### config.mk
export PLATFORM = asap7
export DESIGN_NAME = fifo_rd_ctrl
export DESIGN_NICKNAME = d
export VERILOG_FILES = /design/src/rtl/fifo_rd_ctrl.sv
export SDC_FILE = /design/constraint.sdc
export NUM_CORES = 1
export LEC_CHECK = 0
export ABC_AREA = 1
export ABC_CLOCK_PERIOD_IN_PS = 500
export CORE_MARGIN = 2
export CORE_UTILIZATION = 60
export CORNER = WC
export DETAILED_ROUTE_END_ITERATION = 10
export DONT_BUFFER_PORTS = 1
export PLACE_DENSITY_LB_ADDON = 0.25
export SLEW_MARGIN = 20
export SYNTH_ARGS = -nofsm -noshare
export SYNTH_HDL_FRONTEND = slang
export SYNTH_SLANG_ARGS = --single-unit
### constraint.sdc
# times in ps, capacitances in fF
create_clock -name clk -period 500 [get_ports clk]
set_input_delay 25 -clock clk [delete_from_list [all_inputs] [get_ports clk]]
set_output_delay 25 -clock clk [all_outputs]
set_load 2 [all_outputs]
### src/rtl/fifo_rd_ctrl.sv
// Read-side controller for the synchronous FIFO: credit-gated fifo_rd_en feeding a 2-entry skid
// buffer on a valid/ready stream. Define FIFO_RD_CTRL_STATS_EN to build rd_count/err_count.
module fifo_rd_ctrl #(
  parameter int unsigned FIFO_WIDTH = 16,
  parameter int unsigned CNT_WIDTH  = 16
) (
  input  logic                  clk,
  input  logic                  rst_n,
  input  logic                  enable,
  input  logic [FIFO_WIDTH-1:0] fifo_data_out,
  input  logic                  fifo_empty,
  input  logic                  fifo_underflow,
  output logic                  fifo_rd_en,
  output logic [FIFO_WIDTH-1:0] m_data,
  output logic                  m_valid,
  input  logic                  m_ready,
  output logic                  busy,
  output logic [CNT_WIDTH-1:0]  rd_count,
  output logic [CNT_WIDTH-1:0]  err_count
);

  typedef enum logic [1:0] {
    StIdle   = 2'd0,
    StActive = 2'd1,
    StDrain  = 2'd2
  } state_e;

  state_e                state_q;
  logic                  busy_q;
  logic                  inflight_q;
  logic [1:0]            buf_cnt_q, buf_cnt_d;
  logic [FIFO_WIDTH-1:0] buf0_q, buf0_d;
  logic [FIFO_WIDTH-1:0] buf1_q, buf1_d;

  logic       pop;
  logic       push;
  logic [1:0] credit_occ;
  logic       drain_done;

  assign m_valid = (buf_cnt_q != 2'd0);
  assign m_data  = buf0_q;
  assign busy    = busy_q;

  assign pop  = m_valid && m_ready;
  assign push = inflight_q && !fifo_underflow;

  // Occupancy once the in-flight word lands and this cycle's pop leaves; max value 3 fits 2 bits.
  assign credit_occ = buf_cnt_q + {1'b0, inflight_q} - {1'b0, pop};
  assign fifo_rd_en = (state_q == StActive) && enable && !fifo_empty && (credit_occ < 2'd2);

  // Empty after this edge: nothing in flight and the last buffered word (if any) pops now.
  assign drain_done = !inflight_q && (buf_cnt_q == {1'b0, pop});

  always_comb begin
    buf0_d    = buf0_q;
    buf1_d    = buf1_q;
    buf_cnt_d = buf_cnt_q;
    case ({push, pop})
      2'b10: begin
        if (buf_cnt_q == 2'd0) begin
          buf0_d = fifo_data_out;
        end else begin
          buf1_d = fifo_data_out;
        end
        buf_cnt_d = buf_cnt_q + 2'd1;
      end
      2'b01: begin
        buf0_d    = buf1_q;
        buf_cnt_d = buf_cnt_q - 2'd1;
      end
      2'b11: begin
        if (buf_cnt_q == 2'd1) begin
          buf0_d = fifo_data_out;
        end else begin
          buf0_d = buf1_q;
          buf1_d = fifo_data_out;
        end
      end
      default: ;
    endcase
  end

  always_ff @(posedge clk or negedge rst_n) begin
    if (!rst_n) begin
      inflight_q <= 1'b0;
      buf_cnt_q  <= 2'd0;
      buf0_q     <= '0;
      buf1_q     <= '0;
    end else begin
      inflight_q <= fifo_rd_en;
      buf_cnt_q  <= buf_cnt_d;
      buf0_q     <= buf0_d;
      buf1_q     <= buf1_d;
    end
  end

  always_ff @(posedge clk or negedge rst_n) begin
    if (!rst_n) begin
      state_q <= StIdle;
      busy_q  <= 1'b0;
    end else begin
      case (state_q)
        StIdle: begin
          if (enable) begin
            state_q <= StActive;
            busy_q  <= 1'b1;
          end
        end
        StActive: begin
          if (!enable) begin
            if (m_valid || inflight_q) begin
              state_q <= StDrain;
            end else begin
              state_q <= StIdle;
              busy_q  <= 1'b0;
            end
          end
        end
        StDrain: begin
          if (enable) begin
            state_q <= StActive;
          end else if (drain_done) begin
            state_q <= StIdle;
            busy_q  <= 1'b0;
          end
        end
        default: begin
          state_q <= StIdle;
          busy_q  <= 1'b0;
        end
      endcase
    end
  end

`ifdef FIFO_RD_CTRL_STATS_EN
  logic [CNT_WIDTH-1:0] rd_count_q;
  logic [CNT_WIDTH-1:0] err_count_q;

  always_ff @(posedge clk or negedge rst_n) begin
    if (!rst_n) begin
      rd_count_q  <= '0;
      err_count_q <= '0;
    end else begin
      if (pop) begin
        rd_count_q <= rd_count_q + CNT_WIDTH'(1);
      end
      if (inflight_q && fifo_underflow) begin
        err_count_q <= err_count_q + CNT_WIDTH'(1);
      end
    end
  end

  assign rd_count  = rd_count_q;
  assign err_count = err_count_q;
`else
  assign rd_count  = '0;
  assign err_count = '0;
`endif

  // Buffered plus in-flight words never exceed the two buffer slots.
  assert property (@(posedge clk) disable iff (!rst_n)
                   ({1'b0, buf_cnt_q} + {2'b00, inflight_q}) <= 3'd2);

  assert property (@(posedge clk) disable iff (!rst_n)
                   (m_valid && !m_ready) |=> (m_valid && $stable(m_data)));

endmodule
* Yosys cells after proc, flatten, opt, wreduce, memory -nomap -nowiden
Index checks and enable logic that the tools add are counted.
** Cells by class
- $add $sub $neg :: 4
- Mux-type cells :: 19
- Eq/ne operators :: 16
- Reductions and logical operators :: 20
- Order comparisons :: 1
** Operators by type and width (number)
- 16-bit two-way mux :: 4
- 16-bit case mux with 3 select lines :: 1
- 16-bit case mux with 2 select lines :: 1
- 2-bit inequality test (second input constant) :: 8
- 2-bit two-way mux :: 5
- 2-bit by 1-bit equality test with 1-bit output (second input constant) :: 3
- 2-bit equality test (second input constant) :: 3
- 1-bit logical AND :: 6
- 2-bit case mux with 3 select lines :: 1
- 3-bit AND reduction :: 2
- 2-bit nonzero test :: 3
- 1-bit two-way mux :: 5
- 5-bit AND reduction :: 1
- 2-bit logical NOT :: 2
- 2-bit case mux with 2 select lines :: 1
- 1-bit logical NOT :: 3
- 3-bit inequality test (second input constant) :: 1
- 1-bit case mux with 3 select lines :: 1
- 3-bit nonzero test :: 1
- 2-bit by 1-bit adder with 2-bit output :: 1
- 2-bit by 1-bit adder with 2-bit output (second input constant) :: 1
- 2-bit by 1-bit equality test with 1-bit output :: 1
- 2-bit less-than comparator (second input constant) :: 1
- 2-bit AND reduction :: 1
- 3 further kinds :: 3
** Storage, ports and cells
- Word-level logic and storage cells :: 66
- Flip-flop bits (word level) :: 38
- Output and inout bits :: 51
- Input bits :: 22

* Logic depth before layout (Yosys ltp)
Gate-level depths: netlist (run 1).
- Word-level depth :: 7
- Gate-level depth with buffers :: 7
- Depth with buffers taken out :: 6

* Worst setup path before layout (run 1)
OpenSTA, ideal clock, no wires.
- Path type :: flip-flop to flip-flop
- Start :: register buf_cnt_q[0]
- End :: register buf0_q[4] (netlist: m_data[4])
- Stages on the path, launching flop included :: 7
- Setup slack :: 113.1 ps
- Buffers on the path :: 1
- Setup time :: 38.4 ps
- Data arrival time :: 348.5 ps
- Period minus slack after synthesis :: 386.9 ps
- Required time :: 461.6 ps
- Cell sequence :: DFFASRHQNx1 NAND2x2 INVx3 AOI21x1 BUFx12f NOR2x2 AOI21x1
** On the way
- Longest elaborated chain between the ends :: 5
- Elaborated cells on any way between the ends :: 12
- Those cells by class :: eq/ne: 5; mux: 2; reduce/logical: 5
** RTL lines
- start, declared :: RTL line 31 : logic [1:0] buf_cnt_q, buf_cnt_d;
- start signal, assigned :: RTL line 91 : buf_cnt_q <= buf_cnt_d;
- 2-bit nonzero test (*) :: RTL line 40 : assign m_valid = (buf_cnt_q != 2'd0);
- net m_valid :: RTL line 15 : output logic m_valid,
- 1-bit logical AND (*) :: RTL line 44 : assign pop = m_valid && m_ready;
- 2-bit equality test / 2-bit by 1-bit equality test with 1-bit output (equally long branches) :: RTL line 58 : case ({push, pop})
- 2-bit inequality test (no source line) / 3-bit nonzero test (equally long branches)
- 2-bit AND reduction (no source line)
- end signal, assigned :: RTL line 92 : buf0_q <= buf0_d;
- end, declared :: RTL line 32 : logic [FIFO_WIDTH-1:0] buf0_q, buf0_d;
The timed path passes the listed nets; every way through them passes the cells marked *.
A chain may end at the register's enable or synchronous reset.

* Worst setup path in the final report (run 1)
- Start :: register buf_cnt_q[0]
- End :: register buf0_q[11] (netlist: m_data[11])
Same word-level chain as after synthesis.

==> results_dict.tcl, run 1 <==
set metrics [dict create \
    run_status "finished clean" \
    dpl.cell_count 378 \
    first_iter_violations 79 \
    fin_setup_tns_ps 0 \
    nets 396 \
    clk_path_buf_depth 2 \
    die_w_um 11.9 \
    final_common_cell "BUFx2" \
    vdd_ir_drop_max_mv 1.89 \
    cellLeakagePower_uw 0.349 \
    gp_congestion 0.572 \
    h-tree-depth 2 \
    diodes 0 \
    cp.required_ps 551 \
    clkLatencyLatePin_ps 78 \
    ys_seq_area_share_pct 38.9 \
    setup_violations 0 \
    die-area_um2 140 \
    mostFrequentLayoutCells "62 x BUFx2, 56 x INVx1, 38 x DFFASRHQNx1, 38 x TIEHIx1, 37 x AOI21x1" \
    cts_tree "done" \
    synth_top_area_cell "DFFASRHQNx1" \
    relSlewSlack_pct 51.8 \
    start_kind "flip-flop" \
    wl_m2_um 242 \
    num_rows 28 \
    m4RoutedLength_um 91 \
    final_cells 430 \
    drv_slew 0 \
    grt_usage_pct 6.59 \
    cts_num_sinks 38 \
    avgSynthCellArea_um2 0.129 \
    synth_area_leaders "DFFASRHQNx1 39%, AOI21x1 12%, BUFx2 8.3%" \
    ys_types 27 \
    crit_arrival_ps 494 \
    max_freq_mhz 2260 \
    report.final.hold_viol_count 0 \
    yosysWarnings 1 \
    crit_type "reg2reg" \
    die_y_um 11.9 \
    core_um2 58.8 \
    cts_buffers 5 \
    grt_pass1_wl_mm 1.19 \
    initial_core_util_pct 62.9 \
    post-dp-hpwl_um 541 \
    hold_path_class "in2reg" \
    drcViolationCount 0 \
    vias 2499 \
    cts_hold_buf 42 \
    synthToLayoutAreaGrowth_pct 15.8 \
    wl_per_cell_um 1.67 \
    cts_root_buf "BUFx2" \
    synth-seq-cells 38 \
    avgViaCountPerCell 5.81 \
    async_reset_ff_share_pct 100 \
    finalCritPeriodShare_pct 88.5 \
    tightest_slew_ps 154 \
    synth_flop_cell "DFFASRHQNx1" \
    ios 73 \
    crit_fanout 13 \
    detail-route-antenna-nets 0 \
    drt_pass1_iterations 2 \
    m3_length_um 338 \
    synth_top_area_share_pct 38.9 \
    fillers 337 \
    io_buffer_count 0 \
    grt.overflow.total 0 \
    syn_area_um2 37.0 \
    syn_inst 287 \
    period_minus_slack_ps 443 \
    maxCapViolCount 0 \
    grt_pass1_vias 2403 \
    grt_max_degree 39 \
    wl_um 720 \
    rsz0062_at_grt "no" \
    fin_skew_ps 6.59 \
    clkSlewWorstSetupHoldPaths_ps 50 \
    cp-end-kind "flip-flop" \
    p_per_area_nw_per_um2 7590 \
    drive_above_1_share_pct 22.5 \
    cts_setup_buffers 0 \
]
-- metrics by stage --
stage | worst slack [ps] | cell area (um^2) | total power [uW] | util [%] | hold WS [ps]
3_3_place_gp | 93.4 | 38.9 | 286 | 66.2 | -1.84
5_1_grt | 34.9 | 42.9 | 341 | 72.9 | 0.422
6_report | 57.3 | 42.9 | 325 | 72.9 | 2.19
2_1_floorplan | 113 | 40.0 | 277 | - | -3.25
4_1_cts | 57.1 | 42.6 | 328 | 72.5 | 0.0786
3_5_place_dp | 88.5 | 38.9 | 288 | 66.2 | -1.48
-- cell usage after synthesis, types with 2 or more instances --
master,n
AND2x4,2
AO21x1,17
AOI211x1,16
AOI21x1,37
BUFx2,42
DFFASRHQNx1,38
INVx1,56
NAND2x1,21
NOR2x1,25
NOR2x2,10
OAI21x1,5
OR3x1,2
XOR2x2,2
-- critical path, stage by stage, from the launching register on --
cell and delay [ps]:
DFFASRHQNx1 129, NAND2x2 52, AND2x4 58, BUFx2 77
AOI211x1 39, AOI21x1 26, BUFx2 31
-- power by group --
part	internal, uW	total [uW]	switching [uW]
Sequential	115	126	11.3
Combinational	56.7	167	110
Clock	11.0	32.5	21.5
Total	182	325	142
-- kinds of logic (layout without fill, tap and decap cells) --
group,Yosys count,after routing,synth area share (%)
other,2,70,0.236
buffers and inverters,102,121,16.4
AOI/OAI and AO/OA,77,77,25.4
xor gates and xnor gates,3,3,1.30
and+or+nand+nor,65,65,17.7
DFF,38,38,38.9
-- state kept, by name, indices dropped and copies added (netlist names) --
register,cells
buf1_q,16
m_data,16
buf_cnt_q,2
state_q,2
busy,1
inflight_q,1
-- per-layer routing --
layer | global-route usage, % | vias to the layer above | part of all wire (%)
M1 | - | 959 | -
M2 | 13.1 | 1326 | 34
M3 | 13.3 | 166 | 47
M4 | 3.58 | 48 | 13
M5 | 2.29 | 0 | 6.7
M6 | 0 | 0 | 0
M7 | 0 | - | 0
-- worst paths after layout --
kind                                           from                endpoint  slack (ps)  cells after the start
setup reg to reg           buf_cnt_q[0]$_DFFE_PN0P_  m_data[11]$_DFFE_PN0P_          57                      6
setup / recovery           buf_cnt_q[0]$_DFFE_PN0P_  m_data[11]$_DFFE_PN0P_          57                      6
hold reg to reg               buf1_q[6]$_DFFE_PN0P_   m_data[6]$_DFFE_PN0P_         102                      3
max in group asynchronous                     rst_n   m_data[0]$_DFFE_PN0P_         453                      4
hold / removal                    fifo_data_out[13]  buf1_q[13]$_DFFE_PN0P_           2                      4
min in group asynchronous                     rst_n   buf1_q[5]$_DFFE_PN0P_           6                      4
-- cell type report --
class	count	area, um^2	share of cell area [%]
multi-input combinational	145	16.4	38.3
clock buffer	7	0.510	1.19
tap	56	1.63	3.81
inverter	57	2.52	5.89
tie	70	3.06	7.15
timing repair buffer	57	4.30	10.0
sequential	38	14.4	33.6
Power figures use the tool's default switching activity.
==> run 2: changes to the inputs <==
Settings changed: ABC_AREA 1 to unset.
==> run 2 against run 1 <==
Compared with the run above:
- clock power is 18% higher
- sequential share of layout area is 3.2 points higher
- combinational power down 47%
- critical path depth fell by 2
- clock-buffer cell count fell by 1
- utilization up 3.0 points
- maximum frequency is 6.4% lower
- cell area is 8.7% lower
- global-route usage barely moved
- critical path type is now reg2out
- largest cell class is now sequential cells
- highest routed layer unchanged
==> results_dict.tcl, run 2 <==
set metrics [dict create \
    run_status "finished clean" \
    syn_inst 256 \
    synth_top_area_share_pct 43.4 \
    diodes 0 \
    wl_m2_um 254 \
    drv_slew 0 \
    critical_path.max_stage_delay_ps 109 \
    ys_types 27 \
    h-tree-depth 2 \
    fin_setup_tns_ps 0 \
    grt_pass1_wl_mm 1.15 \
    internal_power_uw 152 \
    cts_buffers 5 \
    fillers 290 \
    clk_path_buf_depth 2 \
    synth_area_leaders "DFFASRHQNx1 43%, OA21x2 11%, BUFx2 8.6%" \
    post-dp-hpwl_um 503 \
    fin_skew_ps 7.21 \
    switchingPower_uw 77.7 \
    worst_slack_ps 26.9 \
    report.final.hold_viol_count 0 \
    die_y_um 11.4 \
    grt_pass1_vias 2291 \
    pwr-share-clk_pct 16.7 \
    avgSynthCellArea_um2 0.130 \
    final_cells 400 \
    core_um2 51.6 \
    p_per_area_nw_per_um2 5880 \
    yosysWarnings 1 \
    die_w_um 11.4 \
    mostFrequentLayoutCells "67 x BUFx2, 38 x INVx1, 38 x DFFASRHQNx1, 38 x TIEHIx1, 36 x OA21x2" \
    wl_per_cell_um 1.83 \
    clkLatencyLatePin_ps 81 \
    cts_num_sinks 38 \
    relSlewSlack_pct 46.3 \
    cp-end-kind "output port" \
    drcViolationCount 0 \
    grt_max_degree 39 \
    post-place-ws_ps 78.8 \
    m4RoutedLength_um 101 \
    finalCritPeriodShare_pct 94.6 \
    die-area_um2 131 \
    cts_tree "done" \
    netSwitchingFraction_pct 33.8 \
    final_common_cell "BUFx2" \
    rsz0062_at_grt "no" \
    cts_hold_buf 61 \
    io_buffer_count 0 \
    cts_setup_buffers 0 \
    crit_path_top_delay_cell "DFFASRHQNx1" \
    wl_um 731 \
    first_iter_violations 88 \
    hold_path_class "in2async" \
    m3_length_um 342 \
    dpl.cell_count 331 \
    crit_type "reg2out" \
    sequentialPowerShare_pct 45.0 \
    crit_fanout 26 \
    detail-route-antenna-nets 0 \
    path_cells "BUFx2 > AO21x1 > AO221x1 > AND5x1" \
    yosysMostFrequentCell "BUFx2" \
    synth_top_area_cell "DFFASRHQNx1" \
    cp_top_family "flip-flops" \
    ys_seq_area_share_pct 43.4 \
    num_rows 26 \
    drt_pass1_iterations 5 \
    synth_flop_cell "DFFASRHQNx1" \
    ios 73 \
    drive_above_1_share_pct 34.2 \
    regArea_um2 14.4 \
    tightest_slew_ps 172 \
    avgViaCountPerCell 6.33 \
    gp_congestion 0.536 \
    setup_violations 0 \
    syn_area_um2 33.2 \
    async_reset_ff_share_pct 100 \
    synthTopCellsByCount "39 x BUFx2, 38 x DFFASRHQNx1, 38 x INVx1" \
    vias 2531 \
    cts_root_buf "BUFx2" \
    clkSlewWorstSetupHoldPaths_ps 57 \
    synth-seq-cells 38 \
    nets 369 \
    vdd_ir_drop_max_mv 1.36 \
    cp.required_ps 475 \
    max_freq_mhz 2110 \
    synthToLayoutAreaGrowth_pct 17.9 \
    path_buf_inv 1 \
    combPwrFrac_pct 38.4 \
    maxCapViolCount 0 \
    crit_arrival_ps 448 \
    initial_core_util_pct 64.4 \
    final_util_pct 75.9 \
    start_kind "flip-flop" \
    grt.overflow.total 0 \
    grt_usage_pct 6.62 \
    cellLeakagePower_uw 0.334 \
    multi_input_area_um2 13.0 \
    period_minus_slack_ps 473 \
]
==> run 2: final cells by class <==
class / instances / share of cell area [%]
flip-flops and latches: 38 / 36.8
multi-input cells: 129 / 33.1
repair buffers: 64 / 12.1
tie cells: 70 / 7.82
inverters: 39 / 4.47
well taps: 52 / 3.87
clock buffers: 6 / 1.38
clock inverters: 2 / 0.373
==> run 2: worst reg2reg max path: stages, from the launching register on <==
cell,delay (ps)
DFFASRHQNx1,109
BUFx2,94
AOI21x1,48
BUFx2,74
NOR2x1,29
AO21x1,29
BUFx2,27
==> run 2: metal layers <==
metal,vias to the layer above,GRT usage [%],part of all wire (%)
M4,42,3.31,14
M5,0,1.90,4.5
M2,1321,15.1,35
M1,930,-,-
M6,0,0,0
M3,238,12.2,47
M7,-,0,0
==> run 2: stage by stage <==
stage	hold slack, ps	power [uW]	instance area, um^2
3_5_place_dp	-1.91	180	33.9
6_report	5.10	230	39.1
4_1_cts	3.71	231	39.1
3_3_place_gp	-1.77	179	33.9
2_1_floorplan	-3.25	177	36.2
5_1_grt	0.663	240	39.1
==> run 2: path summary, 6_finish.rpt <==
check	startpoint	to	slack [ps]	cells after the start
max	buf_cnt_q[1]$_DFFE_PN0P_	fifo_rd_en	27	4
min	rst_n	buf1_q[10]$_DFFE_PN0P_	5	3
min in group clk	enable	busy$_DFFE_PN0P_	6	3
max reg2reg	buf_cnt_q[1]$_DFFE_PN0P_	buf1_q[2]$_DFFE_PN0P_	66	6
min reg2reg	buf1_q[11]$_DFFE_PN0P_	m_data[11]$_DFFE_PN0P_	103	2
max in group asynchronous	rst_n	inflight_q$_DFF_PN0_	442	3
==> run 2: power by group through the flow <==
stage                     clock [uW]  sequential, uW  combinational [uW]
after global routing            41.3             105                93.8
after floorplan                    0             104                73.3
final                           38.4             103                88.3
after detailed placement           0             105                74.3
after CTS                       38.8             103                88.4
after global placement             0             105                73.8
==> run 2: logic make-up after synthesis <==
kind of cell    Yosys count  synth area share (%)
buf+inv                  87                  17.3
compound gates           78                  24.3
simple gates             49                  13.9
flops                    38                  43.4
other cells               2                 0.264
xor+xnor                  1                 0.483
fa+ha+maj                 1                 0.395
==> run 3: changes to the inputs <==
Settings changed: ABC_CLOCK_PERIOD_IN_PS 500 to 410, CORE_UTILIZATION 60 to 57.
Clock period 500 ps to 410 ps, I/O delays scaled along.
==> run 3 against run 2 <==
Compared with the run above:
- clock power increased by 3%
- critical path depth increased by 1
- global-route usage shrank 0.11 points
- die area increased by 3.4%
- largest power group unchanged
==> results_dict.tcl, run 3 (synthesis gave the netlist of run 2 again) <==
set metrics [dict create \
    grt_usage_pct 6.51 \
    cp.required_ps 390 \
    cts_buffers 5 \
    cts_num_sinks 38 \
    cts_tree "done" \
    nets 383 \
    switchingPower_uw 92.0 \
    crit_arrival_ps 387 \
    rsz0062_at_grt "yes" \
    drv_slew 0 \
    fin_area_um2 40.4 \
    placed_area_um2 34.4 \
    crit_fanout 5 \
    core_um2 55.1 \
    period_minus_slack_ps 408 \
    drt_pass1_iterations 3 \
    wl_m2_um 248 \
    clk_path_buf_depth 2 \
    final_common_cell "BUFx2" \
    max_freq_mhz 2450 \
    sequentialPowerShare_pct 45.7 \
    tightest_slew_ps 172 \
    detail-route-antenna-nets 0 \
    die_y_um 11.6 \
    die_w_um 11.6 \
    diodes 0 \
    setup_violations 0 \
    maxCapViolCount 0 \
    wl_per_cell_um 1.80 \
    cellLeakagePower_uw 0.364 \
    run_status "finished clean" \
    internal_power_uw 183 \
    m3_length_um 348 \
    start_kind "flip-flop" \
    dpl.cell_count 337 \
    pwr-share-clk_pct 14.4 \
    num_rows 27 \
    vias 2520 \
    synthToLayoutAreaGrowth_pct 21.9 \
    gp_congestion 0.527 \
    finalCritPeriodShare_pct 99.5 \
    grt.overflow.total 0 \
    h-tree-depth 2 \
    clkSlewWorstSetupHoldPaths_ps 51 \
    crit_type "reg2out" \
    relSlewSlack_pct 46.3 \
    hold_path_class "in2async" \
    grt_pass1_vias 2316 \
    grt_max_degree 39 \
    final_cells 415 \
    cts_root_buf "BUFx2" \
    initial_core_util_pct 60.2 \
    drive_above_1_share_pct 36.8 \
    post-dp-hpwl_um 507 \
    clkLatencyLatePin_ps 77 \
    io_buffer_count 0 \
    netSwitchingFraction_pct 33.5 \
    report.final.hold_viol_count 0 \
    drcViolationCount 0 \
    cp-end-kind "output port" \
    rr_worst_depth 6 \
    fin_skew_ps 7.06 \
    avgViaCountPerCell 6.07 \
    vdd_ir_drop_max_mv 1.86 \
    ios 73 \
    p_per_area_nw_per_um2 6800 \
    first_iter_violations 64 \
    mostFrequentLayoutCells "79 x BUFx2, 38 x INVx1, 38 x DFFASRHQNx1, 38 x TIEHIx1, 36 x OA21x2" \
    wl_um 745 \
    m4RoutedLength_um 104 \
    combPwrFrac_pct 39.9 \
    die-area_um2 135 \
    grt_pass1_wl_mm 1.15 \
]
## run 3: cell types whose count changed in the layout (fill, tap and decap cells not counted), sizes merged
cell	change
BUF	+15
INV	-2
## run 3: power by group through the flow
stage | Sequential (uW) | Combinational [uW] | Clock, uW
after floorplan | 127 | 89.3 | 0
after global placement | 128 | 90.8 | 0
after detailed placement | 128 | 91.7 | 0
after CTS | 126 | 109 | 40.1
after global routing | 127 | 116 | 42.5
final | 126 | 110 | 39.6
## run 3: final cells by class
class | count | area [um^2]
Tap cell | 54 | 1.57
Multi-Input combinational cell | 129 | 13.1
Inverter | 39 | 1.75
Clock buffer | 7 | 0.510
Fill cell | 306 | 14.7
Timing Repair Buffer | 78 | 6.01
Sequential cell | 38 | 14.4
Tie cell | 70 | 3.06
## run 3: final timing paths
check	start	to	slack, ps
worst max-delay path	inflight_q$_DFF_PN0_	fifo_rd_en	2
worst min-delay path	rst_n	m_data[14]$_DFFE_PN0P_	7
worst max register to register	inflight_q$_DFF_PN0_	m_data[5]$_DFFE_PN0P_	13
worst min register to register	m_data[11]$_DFFE_PN0P_	m_data[11]$_DFFE_PN0P_	101
max in group asynchronous	rst_n	buf1_q[9]$_DFFE_PN0P_	354
min in group clk	m_ready	state_q[1]$_DFFE_PN0P_	10
## run 3: routing by layer
metal	part of all wire (%)	up-vias	global-route usage [%]
M5	5.9	0	2.59
M4	14	44	3.20
M1	-	957	-
M7	0	-	0
M6	0	0	0
M3	47	193	12.6
M2	33	1326	13.5
## run 3: worst max-delay path, cell delays in order, from the launching register on
cell         delay [ps]
DFFASRHQNx1         104
BUFx3                42
OA21x2               36
AO221x1              50
AND5x2               49
BUFx6f               28
## run 3: metrics by stage
stage / util [%] / setup WS, ps / total power, uW / hold WS (ps) / TNS, ps
2_1_floorplan: - / 50.8 / 216 / -7.75 / 0
3_3_place_gp: 62.5 / 40.8 / 219 / -5.98 / 0
3_5_place_dp: 62.5 / 36.5 / 220 / -5.93 / 0
4_1_cts: 72.5 / 2.43 / 275 / 1.97 / 0
5_1_grt: 73.4 / -11.9 / 286 / 5.04 / -18.0
6_report: 73.4 / 2.12 / 275 / 6.87 / 0
## run 3: repair_timing
action                     CTS  global route
setup endpoints to repair    1             1
pin swaps                    0             1
setup buffers                5             2
hold endpoints to repair    76            39
hold buffers                61             2
resized for setup            5             2
cloned                       1             0
